File: config.mk
export PLATFORM = ihp-sg13g2
export DESIGN_NAME = mult_scheduler_flat
export DESIGN_NICKNAME = d
export VERILOG_FILES = /design/src/rtl/mult_sched_pkg.sv /design/src/rtl/mult_scheduler_if.sv /design/src/rtl/mult_scheduler_rr_arbiter.sv /design/src/rtl/mult_scheduler.sv /design/src/flat_wrapper.sv
export SDC_FILE = /design/constraint.sdc
export NUM_CORES = 1
export LEC_CHECK = 0
export ABC_AREA = 1
export BUFFER_PORTS_ARGS = -buffer_cell sg13g2_buf_2
export CAP_MARGIN = 20
export CORE_UTILIZATION = 40
export CTS_BUF_LIST = sg13g2_buf_4 sg13g2_buf_8
export DETAILED_ROUTE_END_ITERATION = 10
export GPL_TIMING_DRIVEN = 0
export PLACE_DENSITY_LB_ADDON = 0.1
export SETUP_SLACK_MARGIN = 0.5
export SYNTH_ARGS = -nofsm -noshare
export SYNTH_HDL_FRONTEND = slang
export SYNTH_SLANG_ARGS = --single-unit
File: constraint.sdc
create_clock -name clk -period 2.2 [get_ports clk]
set_input_delay 0.33 -clock clk [delete_from_list [all_inputs] [get_ports clk]]
set_output_delay 0.33 -clock clk [all_outputs]
set_load 0.05 [all_outputs]
File: src/rtl/mult_sched_pkg.sv
// mult_sched_pkg: shared FSM state type, default sizing constants and index-width helper for mult_scheduler
package mult_sched_pkg;
    typedef enum logic [1:0] {IDLE, ISSUE, WAIT, WRITE} state_t;
    localparam int N_REQ_D   = 4;
    localparam int W_D       = 16;
    localparam int TIMEOUT_D = 15;
    localparam int GID_W     = $clog2(N_REQ_D);
    // Keeps index vectors at least one bit wide when only one requester exists.
    function automatic int idx_w(input int n);
        return n > 1 ? $clog2(n) : 1;
    endfunction
endpackage

File: src/rtl/mult_scheduler_if.sv
// mult_scheduler_if: requester, multiplier and result-FIFO signals of the scheduler
//   master: scheduler side (drives pops, multiplier operands, pushes, status)
//   slave:  environment side (operand FIFOs, multiplier, result FIFOs)
interface mult_scheduler_if import mult_sched_pkg::*; #(
    parameter int N_REQ = N_REQ_D,
    parameter int W     = W_D
);
    localparam int IW = idx_w(N_REQ);
    logic [N_REQ-1:0]   req;
    logic [N_REQ*W-1:0] op_a;
    logic [N_REQ*W-1:0] op_b;
    logic [N_REQ-1:0]   rd_req;
    logic [W-1:0]       mul_a;
    logic [W-1:0]       mul_b;
    logic               mul_start;
    logic               mul_done;
    logic [2*W-1:0]     mul_result;
    logic [N_REQ-1:0]   res_full;
    logic [N_REQ-1:0]   res_wr;
    logic [2*W-1:0]     res_data;
    logic [IW-1:0]      grant_id;
    logic               busy;
    logic               err_timeout;
    modport master (
        input  req, op_a, op_b, mul_done, mul_result, res_full,
        output rd_req, mul_a, mul_b, mul_start, res_wr, res_data, grant_id, busy, err_timeout
    );
    modport slave (
        output req, op_a, op_b, mul_done, mul_result, res_full,
        input  rd_req, mul_a, mul_b, mul_start, res_wr, res_data, grant_id, busy, err_timeout
    );
endinterface

File: src/rtl/mult_scheduler_rr_arbiter.sv
// rr_arbiter: combinational round-robin pick of the first set request at or after ptr
//   req: request vector, ptr: starting index
//   gnt: one-hot winner, idx: winner index, valid: any request set
module rr_arbiter #(
    parameter int N  = 4,
    parameter int IW = 2
) (
    input  logic [N-1:0]  req,
    input  logic [IW-1:0] ptr,
    output logic [N-1:0]  gnt,
    output logic [IW-1:0] idx,
    output logic          valid
);
    // Scanning from the farthest offset back to ptr leaves the nearest winner in idx.
    always_comb begin
        idx = '0;
        for (int k = N - 1; k >= 0; k--)
            if (req[(int'(ptr) + k) % N]) idx = IW'((int'(ptr) + k) % N);
        valid = |req;
        gnt = '0;
        gnt[idx] = valid;
    end
endmodule

File: src/rtl/mult_scheduler.sv
// mult_scheduler: round-robin sharing of one multiplier among N_REQ operand/result FIFO pairs
//   clk, reset: clock and asynchronous active-high reset
//   bus: requester FIFOs, multiplier handshake, result FIFOs, grant/busy/timeout status
module mult_scheduler import mult_sched_pkg::*; #(
    parameter int N_REQ   = N_REQ_D,
    parameter int W       = W_D,
    parameter int TIMEOUT = TIMEOUT_D
) (
    input logic clk,
    input logic reset,
    mult_scheduler_if.master bus
);
    localparam int IW = idx_w(N_REQ);
    localparam int CW = $clog2(TIMEOUT + 1);
    state_t state, next;
    logic [N_REQ-1:0] elig, gnt, gnt_q;
    logic [IW-1:0] win, gid, rr, gid_inc;
    logic valid, err, timeout;
    logic [W-1:0] a, b;
    logic [2*W-1:0] res;
    logic [CW-1:0] cnt;
    // A requester whose result FIFO is full is skipped, so WRITE never needs a re-check.
    assign elig = bus.req & ~bus.res_full;
    rr_arbiter #(.N(N_REQ), .IW(IW)) arb (
        .req(elig), .ptr(rr), .gnt(gnt), .idx(win), .valid(valid)
    );
    assign timeout = state == WAIT && !bus.mul_done && cnt == CW'(TIMEOUT - 1);
    assign gid_inc = gid == IW'(N_REQ - 1) ? '0 : gid + 1'b1;
    assign bus.busy = state != IDLE;
    assign bus.mul_a = a;
    assign bus.mul_b = b;
    assign bus.res_data = res;
    assign bus.grant_id = gid;
    assign bus.err_timeout = err;
    always_ff @(posedge clk or posedge reset)
        if (reset) state <= IDLE;
        else state <= next;
    always_comb begin
        next = state;
        bus.rd_req = '0;
        bus.res_wr = '0;
        bus.mul_start = 1'b0;
        case (state)
            IDLE:  if (valid) next = ISSUE;
            ISSUE: begin
                next = WAIT;
                bus.rd_req = gnt_q;
                bus.mul_start = 1'b1;
            end
            WAIT:  if (bus.mul_done) next = WRITE;
                   else if (timeout) next = IDLE;
            WRITE: begin
                next = IDLE;
                bus.res_wr = gnt_q;
            end
            default: next = IDLE;
        endcase
    end
    always_ff @(posedge clk or posedge reset)
        if (reset) begin
            gid <= '0;
            gnt_q <= '0;
            rr <= '0;
            a <= '0;
            b <= '0;
            res <= '0;
            cnt <= '0;
            err <= 1'b0;
        end else begin
            if (state == IDLE && valid) begin
                gid <= win;
                gnt_q <= gnt;
                a <= bus.op_a[win*W +: W];
                b <= bus.op_b[win*W +: W];
            end
            if (state == ISSUE) cnt <= '0;
            if (state == WAIT && !bus.mul_done) cnt <= cnt + 1'b1;
            if (state == WAIT && bus.mul_done) res <= bus.mul_result;
            if (timeout) err <= 1'b1;
            if (timeout || state == WRITE) rr <= gid_inc;
        end
endmodule

File: src/flat_wrapper.sv
// flat-port wrapper written by rule: the top's interface ports become plain ports
module mult_scheduler_flat import mult_sched_pkg::*;
#(
    parameter int N_REQ   = N_REQ_D,
    parameter int W       = W_D,
    parameter int TIMEOUT = TIMEOUT_D
)
  (clk, reset, bus_req, bus_op_a, bus_op_b, bus_mul_done, bus_mul_result, bus_res_full, bus_rd_req, bus_mul_a, bus_mul_b, bus_mul_start, bus_res_wr, bus_res_data, bus_grant_id, bus_busy, bus_err_timeout);
  mult_scheduler_if #(.N_REQ(N_REQ), .W(W)) bus_i ();
  input logic clk;
  input logic reset;
  input wire logic [$bits(bus_i.req)-1:0] bus_req;
  input wire logic [$bits(bus_i.op_a)-1:0] bus_op_a;
  input wire logic [$bits(bus_i.op_b)-1:0] bus_op_b;
  input wire logic [$bits(bus_i.mul_done)-1:0] bus_mul_done;
  input wire logic [$bits(bus_i.mul_result)-1:0] bus_mul_result;
  input wire logic [$bits(bus_i.res_full)-1:0] bus_res_full;
  output wire logic [$bits(bus_i.rd_req)-1:0] bus_rd_req;
  output wire logic [$bits(bus_i.mul_a)-1:0] bus_mul_a;
  output wire logic [$bits(bus_i.mul_b)-1:0] bus_mul_b;
  output wire logic [$bits(bus_i.mul_start)-1:0] bus_mul_start;
  output wire logic [$bits(bus_i.res_wr)-1:0] bus_res_wr;
  output wire logic [$bits(bus_i.res_data)-1:0] bus_res_data;
  output wire logic [$bits(bus_i.grant_id)-1:0] bus_grant_id;
  output wire logic [$bits(bus_i.busy)-1:0] bus_busy;
  output wire logic [$bits(bus_i.err_timeout)-1:0] bus_err_timeout;
  assign bus_i.req = bus_req;
  assign bus_i.op_a = bus_op_a;
  assign bus_i.op_b = bus_op_b;
  assign bus_i.mul_done = bus_mul_done;
  assign bus_i.mul_result = bus_mul_result;
  assign bus_i.res_full = bus_res_full;
  assign bus_rd_req = bus_i.rd_req;
  assign bus_mul_a = bus_i.mul_a;
  assign bus_mul_b = bus_i.mul_b;
  assign bus_mul_start = bus_i.mul_start;
  assign bus_res_wr = bus_i.res_wr;
  assign bus_res_data = bus_i.res_data;
  assign bus_grant_id = bus_i.grant_id;
  assign bus_busy = bus_i.busy;
  assign bus_err_timeout = bus_i.err_timeout;
  mult_scheduler #(.N_REQ(N_REQ), .W(W), .TIMEOUT(TIMEOUT)) u_core (.clk(clk), .reset(reset), .bus(bus_i));
endmodule
==> reports/metrics.yaml, run 1 <==
layout:
  drive_gt1_frac: 0.463
  area_growth_pct: 43.9
  fin_area_sq_um: 12200
  fillers: 1162
  diodes: 0
  register_area_sq_um: 3870
  fin_nets: 1032
  multi_input_area_sq_um: 4080
clock_tree:
  tritoncts: "done"
  clockBufferDepth: 2
  cts_made_buffers: 17
  cts.clk_slew.worst_paths_ns: 0.03
  htreeDepth: 4
  clkLatencyLatePin_ns: 0.23
  cts.hold.buffers_added: 0
  cts_sinks: 79
  ctsRootBufferMaster: "buf_8"
timing:
  max_freq_mhz: 606
  final-hold-violation-count: 0
  slew_headroom: 0.875
  rsz0062_at_grt: "yes"
  setup_violations: 0
  post-route-period-util: 0.750
  fin_crit_ns: 1.65
  setup_slack_ns: 0.550
  tns_ns: 0
  finClkSkew_ns: 0.00532
  tightest_slew_ns: 0.314
  drv_slew: 0
  drv_fanout: 1
placed_design:
  place_congestion: 0.606
  placed_cell_area_sq_um: 11000
  io_buffers: 247
  pre_cts_slack_ns: 0.0971
  dp_hpwl_mm: 21.4
pwr:
  p_per_area_nw_per_um2: 841
  ir_drop_v: 0.00976
  power.total_mw: 10.2
  p_leak_nw: 637
synthesis:
  synthCells: 535
  synth_seq_area_share: 0.458
  ys.flop_type: "dfrbpq_1"
  synth_nets: 706
  synth_commonest_cells: "nand3_1 (111), dfrbpq_1 (79), nor2b_1 (50)"
  synth_area_leaders: "dfrbpq_1 (46%), nand3_1 (12%), mux2_1 (6.9%)"
  syn_avg_cell_area_sq_um: 15.8
  synth_cell_types: 28
  synth-seq-cells: 79
  yosysTopAreaCell: "dfrbpq_1"
  yosys_warnings: 1
  yosys.cell_count.top_type: "nand3_1"
  synth_top_area_frac: 0.458
  synth_area_sq_um: 8440
setup_path:
  required_ns: 2.31
  start_kind: "primary input"
  critPathKind: "primary input to flip-flop"
  critPathMaxFanout: 6
  worstPathArrival_ns: 1.76
  cp-startpoint: "bus_req[3]"
  end_kind: "flip-flop"
  r2r-start: "u_core.rr[0]"
  r2r.worst_path.cells: 18
outcome:
  outcome: "finished with violations"
  violations: "fanout limit"
floorplan:
  tap_cells: 0
  io_pins: 248
  core_area_sq_um: 20800
  fp.dieH_um: 180
  fp.dieArea_sq_um: 32500
  die_x_um: 180
  start_util: 0.406
  placementRows: 38
routing:
  drt-initial-drc-count: 246
  num_vias: 4806
  wl_per_cell_um: 30.1
  firstDrtPassIters: 4
  drtAntennaViolNets: 0
  wl_mm: 25.9
  vias_per_cell: 5.59
  drc_errors: 0
hold_path:
  hold_depth: 1
  min_from: "u_core.bus.err_timeout"
  worstHoldPathType: "flip-flop to flip-flop"
global_route:
  grt_max_degree: 17
  overflow: 0
  grt_pass1_vias: 5014
  grt_use_total: 0.105
  antenna_found_initial: 0
  grt_pass1_wl_mm: 37.8
flow_run:
  maxCapViolCount: 0
sequential cells by signal (all words and copies together), names as in the netlist:
signal                  cells
u_core.bus.err_timeout      1
u_core.bus.grant_id         2
u_core.bus.mul_a           16
u_core.bus.mul_b           16
u_core.bus.res_data        32
u_core.cnt                  4
u_core.gnt_q                4
u_core.rr                   2
u_core.state                2
area by class of cell:
class                      count  share of cell area
buffer                        33              0.0448
multi-input combinational    400               0.336
clock buffer                  17              0.0330
sequential                    79               0.319
clock inverter                 1            0.000448
inverter                      23              0.0116
timing repair buffer         307               0.256
routing by layer:
metal   wire length [um]  track usage  part of all wire  vias to the layer above
Metal1                 -            -                 -                     2486
Metal2             12500        0.240              0.48                     2209
Metal3             12800        0.184              0.49                      109
Metal4               599     0.000823             0.023                        2
Metal5                 3            0           0.00012                        -
worst max-delay path, cell delays in order:
cell	delay (ns)
buf_2	0.06
inv_1	0.03
nor2_1	0.14
nand2_1	0.12
nand2_1	0.09
nand3_1	0.10
nand2_1	0.06
nand2_2	0.06
nand2_2	0.04
nand2_2	0.10
buf_8	0.11
buf_16	0.08
buf_16	0.07
buf_2	0.08
nand3_1	0.04
nand3_1	0.09
nor2b_1	0.11
nor2b_2	0.04
through the flow:
step	util	hold slack [ns]	instances
after detailed placement	0.529	0.283	827
after global placement	0.513	0.279	782
after floorplan	-	0.267	535
after global routing	0.584	0.259	860
after CTS	0.553	0.277	846
final	0.584	0.289	860
cells by family after synthesis:
family	Yosys count	synth area share
multiplexers	32	0.0688
flip-flops	79	0.458
AND/OR/NAND/NOR	326	0.358
buffers and inverters	56	0.0662
AO/OA/AOI/OAI	39	0.0438
XOR/XNOR	3	0.00516
report_power, final:
part | switching, mW | internal (mW)
Sequential | 0.219 | 2.91
Combinational | 3.33 | 2.81
Clock | 0.391 | 0.563
Total | 3.94 | 6.28
final timing paths:
| check | endpoint | slack (ns) |
|---|---|---|
| max in group asynchronous | u_core.bus.mul_a[2] | 1.16 |
| max | u_core.bus.mul_a[4] | 0.55 |
| max reg2reg | u_core.bus.mul_a[4] | 0.57 |
| min | u_core.bus.err_timeout | 0.29 |
| min reg2reg | u_core.bus.err_timeout | 0.29 |
| min in group asynchronous | u_core.gnt_q[1] | 0.59 |
cells in the final DEF, fill, tap and decap left out:
master,instances
buf_2,261
nand3_1,111
dfrbpq_1,78
buf_1,46
nor2b_1,41
nor2b_2,38
nand2_2,36
nand2b_1,35
mux2_1,32
nand2_1,28
nor2_1,28
buf_8,28
a21oi_1,24
inv_1,21
buf_16,12
o21ai_1,10
buf_4,10
nor2_2,5
a21oi_2,3
xor2_1,2
inv_2,2
nor4_2,1
inv_8,1
and2_1,1
a21o_1,1
nand4_1,1
nor3_1,1
xnor2_1,1
a22oi_1,1
dfrbpq_2,1
timing repair:
item,4_1_cts,5_1_grt
setup buffers,1,14
pin swaps,1,22
gates resized for setup,27,59
cloned,0,0
endpoints found under the setup margin,34,34
Power figures use the tool's default switching activity.
==> run 2: changes to the inputs <==
- ABC_AREA: 1 -> 0
- clock period: 2.2 -> 1.7 ns (I/O delays scaled with it)
==> run 2 against run 1 <==
Compared with the run above:
- the run still ends with fanout limit unresolved
- combinational power decreased by 4.7%
- synthesized area increased by 19%
- cell area increased by 19%
- routed wire length increased by 15%
- die area increased by 15%
- register-to-register slack got worse by 0.30 ns
- sequential share of layout area decreased by 5.1 points
- critical path depth decreased by 7
- non-clock buffer count increased by 86
- clock power increased by 30%
- largest cell class is now non-clock buffers
==> reports/metrics.yaml, run 2 <==
synthesis:
  synth_seq_area_share: 0.386
  synth_top_area_frac: 0.386
  synth-xor-area-share: 0.00145
  synth_comb_area_leader: "compound AO/OA/AOI/OAI gates"
  synth-seq-cells: 79
  yosys.cell_count.top_type: "inv_1"
  synth_nets: 822
  synth_commonest_cells: "inv_1 (100), mux2_1 (97), dfrbpq_1 (79), o21ai_1 (79), a21oi_1 (69)"
  yosys_warnings: 1
  synth_simple_gate_area_frac: 0.106
  synth-compound-area-share: 0.189
  synthCells: 651
  synth_cell_types: 31
  synthMuxAreaShare: 0.175
  synth_area_leaders: "dfrbpq_1 (39%), mux2_1 (18%), o21ai_1 (7.1%)"
  yosysTopAreaCell: "dfrbpq_1"
  syn_avg_cell_area_sq_um: 15.4
  synth_area_sq_um: 10000
  ys.flop_type: "dfrbpq_1"
floorplan:
  core_area_sq_um: 24500
  io_pins: 248
  placementRows: 41
  tap_cells: 0
  fp.dieH_um: 193
  start_util: 0.410
  die_x_um: 193
  fp.dieArea_sq_um: 37400
hold_path:
  min_from: "bus_mul_result[30]"
  worstHoldPathType: "primary input to flip-flop"
  hold_depth: 2
clock_tree:
  clockBufferDepth: 2
  ctsRootBufferMaster: "buf_8"
  cts.clk_slew.worst_paths_ns: 0.03
  tritoncts: "done"
  cts_sinks: 79
  cts_made_buffers: 17
  htreeDepth: 4
  clkLatencyLatePin_ns: 0.23
layout:
  area_growth_pct: 44.2
  fillers: 1334
  fin_area_sq_um: 14500
  largest_register_ffs: 32
  drive_gt1_frac: 0.366
  fin_nets: 1198
  utilization: 0.591
  mostFrequentLayoutCell: "buf_2"
  final_cell_mix: "buf_2 (283), inv_1 (99), mux2_1 (97)"
  diodes: 0
routing:
  firstDrtPassIters: 5
  drtAntennaViolNets: 0
  wl_per_cell_um: 29.0
  vias_per_cell: 5.72
  wl_mm: 29.8
  drc_errors: 0
  drt-initial-drc-count: 398
  num_vias: 5871
pwr:
  ir_drop_v: 0.00657
  p_per_area_nw_per_um2: 768
  p_leak_nw: 747
setup_path:
  crit_end: "u_core.bus.mul_b[15]"
  worstPathArrival_ns: 1.52
  critPathKind: "flip-flop to flip-flop"
  r2r.worst_path.cells: 11
  cp_cell_sequence: "buf_8 -> buf_1 -> nor2b_1 -> o21ai_1 -> buf_2 -> buf_1 -> nand2_2 -> a21oi_2 -> buf_1 -> buf_2 -> a221oi_1"
  critPathMaxFanout: 8
  r2r-start: "u_core.rr[1]"
  critPathMaxStageDelay_ns: 0.19
  crit_slowest_cell: "dfrbpq_1"
  required_ns: 1.79
  r2r_setup_slack_ns: 0.27
  start_kind: "flip-flop"
  critPathMostFrequentCell: "buf_1"
  cp-startpoint: "u_core.rr[1]"
  worstReg2RegEnd: "u_core.bus.mul_b[15]"
  end_kind: "flip-flop"
flow_run:
  maxCapViolCount: 0
placed_design:
  io_buffers: 246
  place_congestion: 0.591
  placed_cell_area_sq_um: 12900
  dp_hpwl_mm: 24.5
global_route:
  grt_max_degree: 17
  grt_use_total: 0.103
  grt_pass1_vias: 6201
  antenna_found_initial: 0
  overflow: 0
  grt_pass1_wl_mm: 43.5
timing:
  max_freq_mhz: 699
  holdWs_ns: 0.222
  post-route-period-util: 0.841
  tightest_slew_ns: 0.240
  rsz0062_at_grt: "yes"
  finClkSkew_ns: 0.00460
  fin_crit_ns: 1.43
  slew_headroom: 0.904
  setup_violations: 0
  drv_fanout: 1
  drv_slew: 0
  final-hold-violation-count: 0
outcome:
  outcome: "finished with violations"
  violations: "fanout limit"
## run 2: cell types whose count changed in the layout (fill, tap and decap cells not counted), moves of 22 or more
cell      change
nand2_2      -33
a221oi_1     +34
inv_1        +78
nand2b_1     -28
nand3_1     -110
a21oi_1      +45
mux2_1       +65
buf_1        +41
o21ai_1      +69
buf_2        +22
nor2b_2      -36
nor3_1       +64
nor2b_1      -37
nor2_1       -26
## run 2: worst max-delay path, delay by kind of cell, from the launching register on
kind | cells | cell delay [ns]
buffers and inverters | 6 | 0.69
AO/OA/AOI/OAI | 3 | 0.33
flip-flops | 1 | 0.19
AND/OR/NAND/NOR | 2 | 0.10
## run 2: logic make-up after synthesis
logic type | after synthesis
AND/OR/NAND/NOR | 117
multiplexers | 97
flip-flops | 79
XOR/XNOR | 1
buffers and inverters | 170
AO/OA/AOI/OAI | 187
## run 2: report_power, final
group / internal [mW] / total (mW) / switching, mW
logic: 2.61 / 5.85 / 3.24
registers: 3.72 / 4.03 / 0.305
clock network: 0.729 / 1.24 / 0.507
total: 7.06 / 11.1 / 4.05
## run 2: layer usage
metal | vias to the layer above | wire [um] | global-route usage
Metal4 | 0 | 872 | 0.00381
Metal5 | - | 0 | 0
Metal1 | 3050 | - | -
Metal3 | 131 | 14000 | 0.173
Metal2 | 2690 | 14900 | 0.242
## run 2: worst min-delay path by stage
stage / to / slack, ns
global placement: u_core.bus.err_timeout / 0.28
detailed placement: u_core.bus.err_timeout / 0.28
floorplan: u_core.gnt_q[2] / 0.27
CTS: u_core.bus.res_data[30] / 0.20
finish: u_core.bus.res_data[30] / 0.22
global route: u_core.bus.res_data[30] / 0.20
## run 2: repair_timing
action / in CTS / in global routing
cloned: 0 / 0
hold buffers: 0 / 0
setup endpoints to repair: 77 / 74
pin swaps: 24 / 10
resized for setup: 87 / 27
setup buffers: 27 / 9
## run 2: through the flow
| stage | power [mW] | setup slack (ns) | instances | setup TNS [ns] |
|---|---|---|---|---|
| after floorplan | 7.55 | 0.459 | 651 | 0 |
| after global placement | 8.88 | 0.139 | 897 | 0 |
| after detailed placement | 9.15 | -0.546 | 972 | -10.16 |
| after CTS | 11.0 | 0.191 | 1017 | 0 |
| after global routing | 11.6 | 0.152 | 1026 | 0 |
| final | 11.1 | 0.270 | 1026 | 0 |
## run 2: layout make-up
class	count	area (sq um)	share of cell area
Clock buffer	17	401	0.0277
Timing Repair Buffer	357	3750	0.259
Multi-Input combinational cell	402	4780	0.330
Sequential cell	79	3870	0.267
Buffer	69	1100	0.0763
Inverter	101	566	0.0391
Clock inverter	1	5.44	0.000376
==> run 3: changes to the inputs <==
- clock period: 1.7 -> 1.2 ns (I/O delays scaled with it)
==> run 3 against run 2 <==
Compared with the run above:
- routed wire length increased by 16%
- critical path depth decreased by 1
- setup slack got worse by 0.52 ns
- clock power increased by 47%
- register-to-register slack got worse by 0.52 ns
- largest power group unchanged
- global-route usage increased by 1.3 points
- the run ends with fanout limit, setup timing unresolved
- cell area increased by 18%
- die area unchanged
==> reports/metrics.yaml, run 3 (same netlist as run 2, synthesis figures left out) <==
layout:
  mostFrequentLayoutCell: "buf_2"
  fin_nets: 1260
  largest_register_ffs: 32
  area_growth_pct: 69.6
  post_layout_nonfiller_instances: 1088
  diodes: 0
  utilization: 0.696
  drive_gt1_frac: 0.464
  final_cell_mix: "buf_2 (225), buf_8 (135), buf_1 (101)"
hold_path:
  hold_depth: 3
  min_from: "bus_mul_done"
  worstHoldPathType: "primary input to flip-flop"
  min_to: "u_core.state[0]"
floorplan:
  start_util: 0.410
  placementRows: 41
  tap_cells: 0
  core_area_sq_um: 24500
  fp.dieH_um: 193
  die_x_um: 193
  fp.dieArea_sq_um: 37400
  io_pins: 248
timing:
  post-route-period-util: 1.21
  drv_fanout: 1
  tightest_slew_ns: 0.231
  setup_slack_ns: -0.248
  setup_violations: 83
  finClkSkew_ns: 0.00643
  rsz0062_at_grt: "yes"
  max_freq_mhz: 691
  slew_headroom: 0.908
  final-hold-violation-count: 0
  drv_slew: 0
  fin_crit_ns: 1.45
routing:
  vias_per_cell: 5.85
  drc_errors: 0
  wl_per_cell_um: 31.7
  firstDrtPassIters: 5
  wl_mm: 34.5
  drt-initial-drc-count: 515
  drtAntennaViolNets: 0
  num_vias: 6370
pwr:
  power.total_mw: 19.5
  netSwitchingPower_mw: 6.61
  p_per_area_nw_per_um2: 1140
  p_leak_nw: 674
  ir_drop_v: 0.0400
  p_comb_frac: 0.590
  p_clk_frac: 0.093
  p_seq_frac: 0.317
  p_int_mw: 12.9
  p_sw_frac: 0.339
setup_path:
  end_kind: "flip-flop"
  critPathMaxStageDelay_ns: 0.19
  cp_cell_sequence: "buf_8 -> mux2_1 -> a221oi_1 -> buf_4 -> buf_16 -> buf_16 -> buf_16 -> buf_16 -> mux2_1 -> a221oi_1"
  r2r-start: "u_core.rr[1]"
  required_ns: 1.28
  r2r.worst_path.cells: 10
  critPathKind: "flip-flop to flip-flop"
  worstPathArrival_ns: 1.53
  worstReg2RegEnd: "u_core.bus.mul_a[12]"
  critPathMostFrequentCell: "buf_16"
  crit_slowest_cell: "dfrbpq_1"
  r2r_setup_slack_ns: -0.25
  critPathMaxFanout: 8
  start_kind: "flip-flop"
global_route:
  grt_use_total: 0.116
  grt_pass1_vias: 6474
  grt_max_degree: 17
  overflow: 0
  antenna_found_initial: 0
  grt_pass1_wl_mm: 48.4
clock_tree:
  ctsRootBufferMaster: "buf_8"
  cts_made_buffers: 17
  cts.clk_slew.worst_paths_ns: 0.03
  clockBufferDepth: 2
  tritoncts: "done"
  clkLatencyLatePin_ns: 0.23
  htreeDepth: 4
  cts_sinks: 79
placed_design:
  dp_cells: 971
  pre_cts_slack_ns: -0.869
  place_congestion: 0.591
  dp_hpwl_mm: 25.1
  io_buffers: 246
outcome:
  violations: "fanout limit, setup timing"
  outcome: "finished with violations"
flow_run:
  maxCapViolCount: 0
[run 3: cell count changes in the layout (fill, tap and decap cells not counted), sizes merged]
cell / before / now
buf: 443 / 505
[run 3: worst max path at each step]
stage / startpoint / endpoint / cells past startpoint
after global routing: u_core.rr[1] / u_core.bus.mul_a[4] / 9
after detailed placement: bus_req[2] / u_core.bus.mul_a[3] / 11
after global placement: bus_req[2] / u_core.bus.mul_a[8] / 8
after CTS: u_core.rr[1] / u_core.bus.mul_a[8] / 9
final: u_core.rr[1] / u_core.bus.mul_a[12] / 10
after floorplan: u_core.rr[1] / u_core.bus.mul_a[5] / 8
[run 3: layout make-up]
class,instances,area (sq um)
plain buffers,69,1280
clock buffers,17,401
flip-flops and latches,79,3990
fillers,1106,7450
clock inverters,1,5.44
multi-input cells,402,4830
repair buffers,419,5930
inverters,101,581
[run 3: what timing repair did]
item / 4_1_cts / 5_1_grt
resized for setup: 355 / 59
cloned: 0 / 0
pin swaps: 25 / 23
hold buffers: 0 / 0
setup buffers: 69 / 30
endpoints found under the setup margin: 205 / 180
[run 3: power groups by stage]
| stage | sequential, mW | combinational (mW) | clock, mW |
|---|---|---|---|
| floorplan | 7.41 | 3.57 | 0 |
| global placement | 5.70 | 7.14 | 0 |
| detailed placement | 5.74 | 7.53 | 0 |
| CTS | 6.11 | 10.6 | 1.79 |
| global route | 6.26 | 12.0 | 1.93 |
| finish | 6.17 | 11.5 | 1.82 |
[run 3: per-stage QoR]
step | instance area, sq um | hold WS [ns] | setup TNS, ns
after floorplan | 10400 | 0.270 | -0.152
after global placement | 12600 | 0.277 | -3.91
after detailed placement | 13200 | 0.285 | -26.52
after CTS | 16400 | 0.111 | -8.84
after global routing | 17000 | 0.103 | -16.36
final | 17000 | 0.120 | -11.71
[run 3: per-layer routing]
| metal | up-vias | routed length, um | track usage |
|---|---|---|---|
| Metal5 | - | 35 | 0 |
| Metal4 | 2 | 1210 | 0.00642 |
| Metal3 | 190 | 14900 | 0.180 |
| Metal2 | 2984 | 18300 | 0.290 |
| Metal1 | 3194 | - | - |
[run 3: worst max-delay path: cells and delay by family, from the launching register on]
family | cells | cell delay, ns
AOI/OAI and AO/OA | 2 | 0.26
buffers and inverters | 6 | 0.53
DFF | 1 | 0.19
muxes | 2 | 0.32
